`src/rtl/ddr2_write_control.sv`:
```
// MIG UI write sequencer: pulls one upstream word per burst and issues one write
// command plus one write-data beat, with independent command and data handshakes.
//
// state   | meaning
// S_IDLE  | waiting for start with calibration complete
// S_FETCH | wr_data_ready high, waiting for an upstream word
// S_ISSUE | command and/or data beat outstanding on the MIG UI
// S_DONE  | one-cycle done pulse
module ddr2_write_control #(
    parameter int ADDR_W    = 27,
    parameter int DATA_W    = 128,
    parameter int ADDR_STEP = 8
) (
    input  logic                clk,
    input  logic                reset,
    input  logic                i_start,
    input  logic [ADDR_W-1:0]   i_base_addr,
    input  logic [15:0]         i_burst_count,
    input  logic [DATA_W-1:0]   i_wr_data,
    input  logic                i_wr_data_valid,
    output logic                o_wr_data_ready,
    output logic                o_busy,
    output logic                o_done,
    input  logic                i_init_calib_complete,
    input  logic                i_app_rdy,
    input  logic                i_app_wdf_rdy,
    output logic                o_app_en,
    output logic [2:0]          o_app_cmd,
    output logic [ADDR_W-1:0]   o_app_addr,
    output logic [DATA_W-1:0]   o_app_wdf_data,
    output logic                o_app_wdf_wren,
    output logic                o_app_wdf_end,
    output logic [DATA_W/8-1:0] o_app_wdf_mask
);

    typedef enum logic [1:0] {S_IDLE, S_FETCH, S_ISSUE, S_DONE} state_t;

    state_t              r_state;
    state_t              w_state_next;
    logic [ADDR_W-1:0]   r_addr;
    logic [15:0]         r_remaining;
    logic                r_cmd_ok;
    logic                r_dat_ok;
    logic                r_done;
    logic                r_app_en;
    logic [ADDR_W-1:0]   r_app_addr;
    logic [DATA_W-1:0]   r_app_wdf_data;
    logic                r_app_wdf_wren;
    logic                r_app_wdf_end;
    logic                w_start_ok;
    logic                w_cmd_acc;
    logic                w_dat_acc;
    logic                w_both_ok;

    assign w_start_ok = i_start & i_init_calib_complete;
    assign w_cmd_acc  = r_app_en & i_app_rdy;
    assign w_dat_acc  = r_app_wdf_wren & i_app_wdf_rdy;
    // A path counts as done if it was accepted earlier or is being accepted now.
    assign w_both_ok  = (r_cmd_ok | w_cmd_acc) & (r_dat_ok | w_dat_acc);

    always_ff @(posedge clk) begin
        if (reset) begin
            r_state <= S_IDLE;
        end else begin
            r_state <= w_state_next;
        end
    end

    always_comb begin
        w_state_next = r_state;
        case (r_state)
            S_IDLE: begin
                if (w_start_ok) begin
                    w_state_next = (i_burst_count == 16'd0) ? S_DONE : S_FETCH;
                end
            end
            S_FETCH: begin
                if (i_wr_data_valid) begin
                    w_state_next = S_ISSUE;
                end
            end
            S_ISSUE: begin
                if (w_both_ok) begin
                    w_state_next = (r_remaining == 16'd1) ? S_DONE : S_FETCH;
                end
            end
            S_DONE: begin
                w_state_next = S_IDLE;
            end
            default: begin
                w_state_next = S_IDLE;
            end
        endcase
    end

    always_ff @(posedge clk) begin
        if (reset) begin
            r_addr         <= '0;
            r_remaining    <= '0;
            r_cmd_ok       <= 1'b0;
            r_dat_ok       <= 1'b0;
            r_done         <= 1'b0;
            r_app_en       <= 1'b0;
            r_app_addr     <= '0;
            r_app_wdf_data <= '0;
            r_app_wdf_wren <= 1'b0;
            r_app_wdf_end  <= 1'b0;
        end else begin
            r_done <= (w_state_next == S_DONE);
            case (r_state)
                S_IDLE: begin
                    if (w_start_ok && (i_burst_count != 16'd0)) begin
                        r_addr      <= i_base_addr;
                        r_remaining <= i_burst_count;
                    end
                end
                S_FETCH: begin
                    if (i_wr_data_valid) begin
                        r_app_wdf_data <= i_wr_data;
                        r_app_addr     <= r_addr;
                        r_app_en       <= 1'b1;
                        r_app_wdf_wren <= 1'b1;
                        r_app_wdf_end  <= 1'b1;
                        r_cmd_ok       <= 1'b0;
                        r_dat_ok       <= 1'b0;
                    end
                end
                S_ISSUE: begin
                    if (w_cmd_acc) begin
                        r_app_en <= 1'b0;
                        r_cmd_ok <= 1'b1;
                    end
                    if (w_dat_acc) begin
                        r_app_wdf_wren <= 1'b0;
                        r_app_wdf_end  <= 1'b0;
                        r_dat_ok       <= 1'b1;
                    end
                    if (w_both_ok) begin
                        r_remaining <= r_remaining - 16'd1;
                        r_addr      <= r_addr + ADDR_W'(ADDR_STEP);
                    end
                end
                default: begin
                end
            endcase
        end
    end

    assign o_wr_data_ready = (r_state == S_FETCH);
    assign o_busy          = (r_state != S_IDLE);
    assign o_done          = r_done;
    assign o_app_en        = r_app_en;
    assign o_app_cmd       = 3'b000;
    assign o_app_addr      = r_app_addr;
    assign o_app_wdf_data  = r_app_wdf_data;
    assign o_app_wdf_wren  = r_app_wdf_wren;
    assign o_app_wdf_end   = r_app_wdf_end;
    assign o_app_wdf_mask  = '0;

endmodule
```
`config.mk`:
```
export PLATFORM = asap7
export DESIGN_NAME = ddr2_write_control
export DESIGN_NICKNAME = d
export VERILOG_FILES = /design/src/rtl/ddr2_write_control.sv
export SDC_FILE = /design/constraint.sdc
export NUM_CORES = 1
export LEC_CHECK = 0
export BUFFER_PORTS_ARGS = -buffer_cell BUFx2_ASAP7_75t_R
export CELL_PAD_IN_SITES_DETAIL_PLACEMENT = 1
export CELL_PAD_IN_SITES_GLOBAL_PLACEMENT = 2
export CORE_UTILIZATION = 32
export CORNER = BC
export CTS_BUF_LIST = BUFx4_ASAP7_75t_R
export CTS_CLUSTER_SIZE = 16
export DETAILED_ROUTE_END_ITERATION = 16
export MAX_ROUTING_LAYER = M5
export PLACE_DENSITY = 0.89
export SYNTH_ARGS = -nofsm -noshare
export SYNTH_HDL_FRONTEND = slang
export SYNTH_SLANG_ARGS = --single-unit
```
`constraint.sdc`:
```
# times in ps, capacitances in fF
create_clock -name clk -period 250 [get_ports clk]
set_input_delay 25 -clock clk [delete_from_list [all_inputs] [get_ports clk]]
set_output_delay 25 -clock clk [all_outputs]
set_load 10 [all_outputs]
```
**Yosys cells after proc, flatten, opt, wreduce, memory -nomap -nowiden**

Index checks and enable logic that the tools add are counted.

- Bits in registers: 205
- Output and inout bits: 180

- Reductions and logical operators: 11
- Muxes and demuxes: 22
- Equality and inequality tests: 10
- Bitwise gates (word level): 6
- Add/subtract/negate cells: 2

Operators by type and width:

| cell | number |
|---|---|
| 2-to-1 mux 27 bit | 2 |
| case mux 27 bit (2 select lines) | 1 |
| 2-to-1 mux 16 bit | 2 |
| case mux 16 bit (2 select lines) | 1 |
| adder 27 x 4 -> 27 bit, second input constant | 1 |
| equality test 16 x 1 -> 1 bit, second input constant | 1 |
| zero test 16 bit | 1 |
| nonzero test 16 bit | 1 |
| subtractor 16 x 1 -> 16 bit, second input constant | 1 |
| 2-to-1 mux 2 bit | 5 |
| inequality test 2 bit, second input constant | 5 |
| AND reduction 3 bit | 3 |
| case mux 1 bit (2 select lines) | 4 |
| case mux 2 bit (4 select lines) | 1 |
| equality test 2 bit, second input constant | 3 |
| 2-to-1 mux 1 bit | 6 |
| nonzero test 2 bit | 3 |
| AND 1 bit | 4 |
| equality test 2 x 1 -> 1 bit, second input constant | 1 |
| zero test 2 bit | 1 |
| OR 1 bit | 2 |
| AND reduction 2 bit | 1 |
| logical AND 1 bit | 1 |

**Logic depth before layout (Yosys ltp)**

Gate-level depths: netlist (run 1).

- Depth after elaboration: 6
- Depth in mapped cells: 7
- Mapped depth without buffers: 5

**Least setup slack after synthesis (run 1)**

OpenSTA, ideal clock, no wires.

- Kind: reg-to-reg
- From: register o_app_wdf_end (netlist name)
- To: register r_remaining[14]
- Path slack: 39.6 ps
- Arrival: 195.4 ps
- Cell stages (with the launch flop): 8
- Library setup time: 15.0 ps
- Data required time: 235.0 ps
- Cell sequence: DFFHQNx1 INVx1 AO21x1 AO32x1 BUFx3 BUFx6f NAND2x1 OA221x2

RTL lines:

| item | RTL line | text |
|---|---|---|
| end signal, assigned | 114 | `r_remaining <= i_burst_count;` |
| end signal, assigned | 139 | `r_remaining <= r_remaining - 16'd1;` |
| end, declared | 41 | `logic [15:0] r_remaining;` |

**Worst setup path after layout (run 1)**

- From: register r_addr[3]
- To: register r_addr[14]

- Longest elaborated chain between the ends: 3

Ends and longest elaborated chain:

| item | RTL line | text |
|---|---|---|
| start, declared | 40 | `logic [ADDR_W-1:0] r_addr;` |
| start signal, assigned | 113 | `r_addr <= i_base_addr;` |
| start signal, assigned | 140 | `r_addr <= r_addr + ADDR_W'(ADDR_STEP);` |
| adder 27 x 4 -> 27 bit | 140 |  |
| 2-to-1 mux 27 bit | 138 | `if (w_both_ok) begin` |
| case mux 27 bit (2 select lines) | 110 | `case (r_state)` |

No other way between the ends. The select of a mux whose other input is x is not followed.
A chain may end at the register's enable or synchronous reset.

==> flow_summary.toml, run 1 <==
[floorplan]
dieArea_um2 = 510
die_y_um = 22.6
initial_utilization_pct = 32.6
die-width_um = 22.6
placeableCoreArea_um2 = 416
ioPinCount = 358
std_cell_rows = 75

[power]
vdd_drop_max_v = 0.00527
total_power_mw = 3.05
p_leak_nw = 127
power.density_nw_per_um2 = 15900

[worst_setup_path]
crit_required_ps = 306
startpoint_type = "flop"
critPathKind = "flop to flop"
cp-end-kind = "flop"
crit_arrival_ps = 272
worst-path-max-fanout = 13

[place]
gp_congestion = 0.582
place_area_um2 = 161
hpwl_mm = 2.83
port_buffers = 338

[finish]
nets = 1921
diodes = 0
syn_to_final_growth_pct = 41.5
regArea_um2 = 59.8
multi_input_area_um2 = 60.1
fillers = 2920
stdcell_area_um2 = 192
drive_gt1_share_pct = 62.4

[clocking]
cts_buffers = 38
cts_tree = "done"
post-cts-setup-buffers = 0
clk_pin_slew_worst_paths_ps = 13
cts-resized-gates = 0
clockBufferDepth = 3
cts_root_buffer = "BUFx4"
h-tree-depth = 2
clock_latency_ps = 70
clock-sinks = 205

[sta]
finalHoldViolCount = 0
tightest_slew_ps = 103
whs_ps = 5.72
fin_crit_ps = 216
skew_ps = 3.84
fin_tns_setup_ps = 0
max_slew_margin_pct = 67.8
rsz0062_at_grt = "no"
max_freq_mhz = 4620
setup_violations = 0
fin_crit_sh_pct = 86.6
slew_violations = 0

[drt]
ant_nets = 0
routed_wl_mm = 4.75
route.detailed.drc = 0
drt_iter0_drc = 272
via_per_inst = 6.73
via_count = 12900
wl_per_cell_um = 2.48
first_pass_iters = 4

[yosys]
synth_area_um2 = 136
synthArstFlopShare_pct = 0
synth_area_per_cell_um2 = 0.125
synth_seq_area_share_pct = 44.1
ys_warn_count = 1
synthFlopType = "DFFHQNx1"
synth_cells = 1082
ys_ff_latch = 205
synth_area_leaders = "DFFHQNx1 (44%), OA211x2 (14%), OR2x2 (8.3%), INVx1 (6.1%), BUFx2 (5.4%)"
synth_common_cells = "DFFHQNx1 (205), INVx1 (188), OA211x2 (166)"
synth.most_common_cell = "DFFHQNx1"
synth_top_cell_by_area = "DFFHQNx1"
synth.top_cell.area_share_pct = 44.1
ys_types = 29

[global_route]
grtUsageTotal_pct = 13.4
grt_pass1_wl_mm = 6.74
grt_pass1_vias = 12200
grt_start_max_net_pins = 61
grt_overflow_total = 0

[min_path]
hp-class = "input pin to flop"

[job]
drv_cap = 0

[status]
outcome = "finished clean"
## final timing paths
kind | slack, ps | cells after the start | from | to
min | 6 | 4 | i_wr_data[42] | o_app_wdf_data[42]
max | 34 | 5 | r_addr[3] | r_addr[14]
max reg2reg | 34 | 5 | r_addr[3] | r_addr[14]
min reg2reg | 41 | 1 | r_remaining[7] | r_remaining[7]
## power by group
group	switching, mW	leakage [nW]	total (mW)	internal, mW
clock network	0.470	4.35	0.994	0.524
logic	0.394	89.4	0.695	0.301
registers	0.0365	33.6	1.36	1.33
total	0.900	127	3.05	2.15
## logic make-up (layout without fill, tap and decap cells)
| logic type | Yosys count | in the layout | share of synthesized area, % |
|---|---|---|---|
| DFF | 205 | 205 | 44.1 |
| and+or+nand+nor | 286 | 286 | 19.0 |
| xor gates and xnor gates | 1 | 1 | 0.118 |
| other | 1 | 19 | 0.0323 |
| buffers and inverters | 292 | 955 | 11.7 |
| AOI/OAI and AO/OA | 297 | 297 | 25.0 |
## flip-flops by register name, summed over array words and instances (netlist names)
| register | count |
|---|---|
| o_app_addr | 27 |
| o_app_en | 1 |
| o_app_wdf_data | 128 |
| o_app_wdf_end | 1 |
| o_done | 1 |
| r_addr | 27 |
| r_cmd_ok | 1 |
| r_dat_ok | 1 |
| r_remaining | 16 |
| r_state | 2 |
## repair_timing
| action | in CTS | in global routing |
|---|---|---|
| hold endpoints to repair | 175 | 68 |
| setup endpoints to repair | 0 | 0 |
| hold buffers | 268 | 69 |
## cells in the final DEF, fill, tap and decap left out, types with 28 or more instances in the layout
master and count:
BUFx2 675, NAND2x1 41, INVx1 187, OR2x2 129, NOR2x1 34, OA211x2 166, AO21x1 43, AO32x1 28
DFFHQNx1 205, BUFx4 55
## layout make-up
class / count / share of cell area [%]
clock buffer: 55 / 2.93
timing repair buffer: 707 / 27.4
tie: 19 / 0.433
inverter: 188 / 4.30
sequential: 205 / 31.2
tap: 150 / 2.28
multi-input combinational: 584 / 31.3
clock inverter: 5 / 0.152
## worst max-delay path: stages, from the launching register on
cell	delay, ps
DFFHQNx1	48
OR5x1	46
NOR3x1	41
XNOR2x2	32
OA211x2	22
AOI211x1	10
## metal layers
metal	track usage [%]	routed length (um)	part of all wire [%]	vias to the layer above
M7	-	0	0	-
M6	-	0	0	0
M5	2.69	208	4.4	0
M4	3.83	512	11	222
M3	21.3	2320	49	886
M2	22.1	1710	36	6855
M1	-	-	-	4921
## per-stage QoR
stage / std cells / setup WS [ps] / util, %
floorplan: 1100 / 39.6 / -
global placement: 1516 / 27.8 / 38.8
detailed placement: 1516 / 23.2 / 38.8
CTS: 1844 / 35.6 / 45.0
global route: 1913 / 27.2 / 46.2
finish: 1913 / 33.6 / 46.2
(Power assumes the default switching activity.)
==> run 2, diff against run 1 <==
--- a/config.mk
+++ b/config.mk
@@ -13,7 +13,7 @@
 export CTS_BUF_LIST = BUFx4_ASAP7_75t_R
 export CTS_CLUSTER_SIZE = 16
 export DETAILED_ROUTE_END_ITERATION = 16
-export MAX_ROUTING_LAYER = M5
+export HOLD_SLACK_MARGIN = 3.0
 export PLACE_DENSITY = 0.89
 export SYNTH_ARGS = -nofsm -noshare
 export SYNTH_HDL_FRONTEND = slang
==> constraint.sdc (replaced) <==
# times in ps, capacitances in fF
create_clock -name clk -period 228 [get_ports clk]
set_input_delay 22.8 -clock clk [delete_from_list [all_inputs] [get_ports clk]]
set_output_delay 22.8 -clock clk [all_outputs]
set_load 10 [all_outputs]
==> flow_summary.toml, run 2 (synthesis gave the netlist of run 1 again) <==
[worst_setup_path]
cp_slowest_cell = "OR5x1"
startpoint = "r_addr[10]"
worst-path-max-fanout = 6
startpoint_type = "flop"
crit_required_ps = 289
reg2reg_depth = 6
reg2reg_slack_ps = 7
cp_common_cell = "AO32x1"
reg2reg_to = "r_addr[26]"
critPathMaxStageDelay_ps = 49
cp_cell_sequence = "OR5x1, OR4x1, NOR2x1, AO32x1, BUFx2, AO32x1"
cp-end-kind = "flop"
critPathKind = "flop to flop"
crit_arrival_ps = 281
rr_startpoint = "r_addr[10]"

[place]
dp_slack_ps = 3.79
gp_congestion = 0.534
place_area_um2 = 163
port_buffers = 338
hpwl_mm = 2.89
placed_cells = 1529

[drt]
wl_per_cell_um = 2.45
ant_nets = 0
routed_wl_mm = 4.83
via_per_inst = 6.74
via_count = 13300
wl_m2_mm = 1.70
route.detailed.drc = 0
wl_m4_um = 539
wl_m3_mm = 2.38
top_layer_used = "M5"
first_pass_iters = 4
drt_iter0_drc = 296

[min_path]
min_delay_worst_endpoint = "r_remaining[3]"
hp-class = "input pin to flop"
hold_depth = 6
worstHoldStart = "i_burst_count[3]"

[finish]
syn_to_final_growth_pct = 44.9
layout_commonest_cell = "BUFx2"
drive_gt1_share_pct = 63.6
diodes = 0
fin_cells = 1971
nets = 1981
final_cell_mix = "BUFx2 (721), DFFHQNx1 (204), INVx1 (187)"
stdcell_area_um2 = 196
largest_register_ffs = 128

[global_route]
grt_pass1_vias = 12500
grt_pass1_wl_mm = 6.83
grt_start_max_net_pins = 66
grtUsageTotal_pct = 10.5
grt_overflow_total = 0

[power]
p_leak_nw = 132
vdd_drop_max_v = 0.00524
power.density_nw_per_um2 = 17100
power_switching_mw = 1.00
internal_power_mw = 2.36
netSwitchingFraction_pct = 29.8
p_clk_share_pct = 32.1
combPwrFrac_pct = 23.6
seq_power_share_pct = 44.3

[floorplan]
placeableCoreArea_um2 = 416
dieArea_um2 = 510
initial_utilization_pct = 32.6
std_cell_rows = 75
ioPinCount = 358
die_y_um = 22.6
die-width_um = 22.6

[clocking]
clk_pin_slew_worst_paths_ps = 14
clock_latency_ps = 71
post-cts-setup-buffers = 0
h-tree-depth = 2
cts_root_buffer = "BUFx4"
clock-sinks = 205
cts_tree = "done"
cts_buffers = 39
clockBufferDepth = 3

[sta]
skew_ps = 5.09
finalHoldViolCount = 0
tightest_slew_ps = 103
fin_crit_ps = 221
setup_violations = 0
slew_violations = 0
max_slew_margin_pct = 67.9
fin_tns_setup_ps = 0
rsz0062_at_grt = "no"
fin_crit_sh_pct = 96.7
worst_slack_ps = 7.44
max_freq_mhz = 4530

[status]
outcome = "finished clean"

[job]
drv_cap = 0
run 2: cell types whose count changed in the layout (fill, tap and decap cells not counted):
cell,previous run,this run
BUFx2,675,721
BUFx3,21,29
BUFx6f,11,15
BUFx4,55,54
DFFHQNx1,205,204
DFFHQNx2,0,1
INVx2,5,6
run 2: cell type report:
cell class,count,area [um^2]
inverters,188,8.25
clock inverters,6,0.350
clock buffers,53,5.41
multi-input cells,584,60.1
well taps,150,4.37
tie cells,19,0.831
repair buffers,766,57.4
fillers,2960,219
flip-flops and latches,205,59.8
run 2: worst max-delay path, delay by kind of cell (launching register included):
kind | cells | cell delay, ps
and+or+nand+nor | 3 | 117
DFF | 1 | 43
AOI/OAI and AO/OA | 2 | 38
buffers and inverters | 1 | 13
run 2: per-stage QoR:
stage | power [mW] | hold WS [ps] | util [%]
finish | 3.36 | 10.5 | 47.3
global route | 3.45 | 3.96 | 47.3
CTS | 3.33 | -13.7 | 46.1
detailed placement | 2.16 | 42.1 | 39.2
global placement | 2.16 | 41.0 | 39.2
floorplan | 2.00 | 32.7 | -
run 2: metal layers:
metal,up-vias,GRT usage [%]
M7,-,0
M6,0,0
M5,0,2.99
M4,234,3.97
M3,934,21.8
M2,7070,22.4
M1,5039,-
run 2: how the worst max path moves through the flow:
stage                            endpoint  slack [ps]  depth (start not counted)
after floorplan           r_remaining[14]          18                          7
after global placement     r_remaining[6]           7                          7
after detailed placement   r_remaining[0]           4                          7
after CTS                       r_addr[3]           2                          6
after global routing           r_addr[26]           3                          6
final                          r_addr[26]           7                          6
run 2: timing repair:
item	CTS	global route
endpoints found under the setup margin	0	2
gates resized for setup	0	2
hold buffers	318	65
hold endpoints to repair	178	43
run 2: power by group through the flow:
stage / clock [mW] / sequential, mW / combinational (mW)
after floorplan: 0 / 1.53 / 0.468
after global placement: 0 / 1.53 / 0.629
after detailed placement: 0 / 1.53 / 0.632
after CTS: 1.08 / 1.49 / 0.754
after global routing: 1.14 / 1.49 / 0.818
final: 1.08 / 1.49 / 0.792
==> run 3, diff against run 2 <==
--- a/config.mk
+++ b/config.mk
@@ -15,6 +15,7 @@
 export DETAILED_ROUTE_END_ITERATION = 16
 export HOLD_SLACK_MARGIN = 3.0
 export PLACE_DENSITY = 0.89
+export REMOVE_ABC_BUFFERS = 1
 export SYNTH_ARGS = -nofsm -noshare
 export SYNTH_HDL_FRONTEND = slang
 export SYNTH_SLANG_ARGS = --single-unit
==> flow_summary.toml, run 3 (synthesis gave the netlist of run 1 again) <==
[sta]
slew_violations = 0
max_freq_mhz = 4580
worst_slack_ps = 9.53
setup_violations = 0
fin_tns_setup_ps = 0
tightest_slew_ps = 122
max_slew_margin_pct = 61.7
rsz0062_at_grt = "no"
finalHoldViolCount = 0
fin_crit_ps = 218
skew_ps = 4.19
fin_crit_sh_pct = 95.8

[clocking]
h-tree-depth = 2
clock-sinks = 205
cts_tree = "done"
clock_latency_ps = 70
clk_pin_slew_worst_paths_ps = 13
cts_buffers = 38
post-cts-setup-buffers = 0
clockBufferDepth = 3
cts_root_buffer = "BUFx4"

[global_route]
grtUsageTotal_pct = 10.5
grt_overflow_total = 0
grt_pass1_wl_mm = 6.91
grt_start_max_net_pins = 65
grt_pass1_vias = 12700

[floorplan]
die-width_um = 22.6
initial_utilization_pct = 32.6
std_cell_rows = 75
dieArea_um2 = 510
placeableCoreArea_um2 = 416
ioPinCount = 358
die_y_um = 22.6

[worst_setup_path]
cp_num_buf_inv = 4
cp_common_cell = "BUFx6f"
critPathKind = "flop to flop"
worst-path-max-fanout = 24
cp_cell_sequence = "INVx1, AO21x1, AO32x2, BUFx6f, BUFx6f, OAI21x1, AO32x1, BUFx2"
cp-end-kind = "flop"
cp_slowest_cell = "DFFHQNx1"
crit_family = "compound AO/OA/AOI/OAI gates"
crit_arrival_ps = 280
critPathMaxStageDelay_ps = 40
crit_required_ps = 289
startpoint_type = "flop"

[finish]
diodes = 0
largest_register_ffs = 128
fin_cells = 1966
syn_to_final_growth_pct = 44.7
final_cell_mix = "BUFx2 (711), DFFHQNx1 (204), INVx1 (186)"
layout_commonest_cell = "BUFx2"
drive_gt1_share_pct = 63.6
nets = 1970

[job]
drv_cap = 0

[place]
placed_cells = 1529
hpwl_mm = 2.82
gp_congestion = 0.532
dp_slack_ps = 7.38
port_buffers = 338

[status]
outcome = "finished clean"

[min_path]
hp-class = "input pin to flop"

[drt]
route.detailed.drc = 0
drt_iter0_drc = 257
first_pass_iters = 4
via_per_inst = 6.76
wl_per_cell_um = 2.44
routed_wl_mm = 4.80
via_count = 13300
ant_nets = 0

[power]
vdd_drop_max_v = 0.00478
p_leak_nw = 131
power.density_nw_per_um2 = 17500
[run 3: stage by stage]
stage / util, % / hold WS [ps] / area (um^2) / power, mW
2_1_floorplan: - / 17.5 / 129 / 2.01
3_3_place_gp: 39.1 / 41.6 / 163 / 2.16
3_5_place_dp: 39.1 / 42.7 / 163 / 2.16
4_1_cts: 46.3 / -12.8 / 192 / 3.41
5_1_grt: 47.2 / 2.87 / 196 / 3.52
6_report: 47.2 / 9.05 / 196 / 3.43
[run 3: cell type report]
class | instances | area, um^2
Clock buffer | 61 | 6.23
Clock inverter | 3 | 0.175
Fill cell | 2908 | 219
Inverter | 188 | 8.27
Multi-Input combinational cell | 584 | 60.1
Sequential cell | 205 | 59.8
Tap cell | 150 | 4.37
Tie cell | 19 | 0.831
Timing Repair Buffer | 756 | 56.5
[run 3: repair_timing]
action	4_1_cts	5_1_grt
endpoints found under the setup margin	0	34
gates resized for setup	0	2
hold buffers	320	53
hold endpoints to repair	178	39
[run 3: worst reg2reg max path: cells and delay by family (launching register included)]
family          cells  stage delay [ps]
flops               1               40
buf+inv             4               81
compound gates      4               90
[run 3: worst paths after layout]
kind / from / end / slack, ps / cells after the start
max: o_app_wdf_end / r_addr[8] / 10 / 8
min reg2reg: r_remaining[7] / r_remaining[7] / 43 / 1
max reg2reg: o_app_wdf_end / r_addr[8] / 10 / 8
min: i_base_addr[25] / r_addr[25] / 9 / 5
[run 3: metal layers]
metal | up-vias | wire length, um | share of wire, % | GRT usage, %
M6 | 0 | 0 | 0 | 0
M3 | 931 | 2380 | 50 | 21.9
M1 | 5023 | - | - | -
M5 | 0 | 204 | 4.3 | 2.85
M7 | - | 0 | 0 | 0
M4 | 222 | 545 | 11 | 3.70
M2 | 7108 | 1670 | 35 | 22.7
[run 3: where the power goes]
group          switching, mW  leakage, nW  total, mW  internal (mW)
registers             0.0365         33.7       1.49           1.45
clock network          0.521         4.74       1.15          0.634
logic                  0.441         92.7      0.788          0.347
total                  0.999          131       3.43           2.43
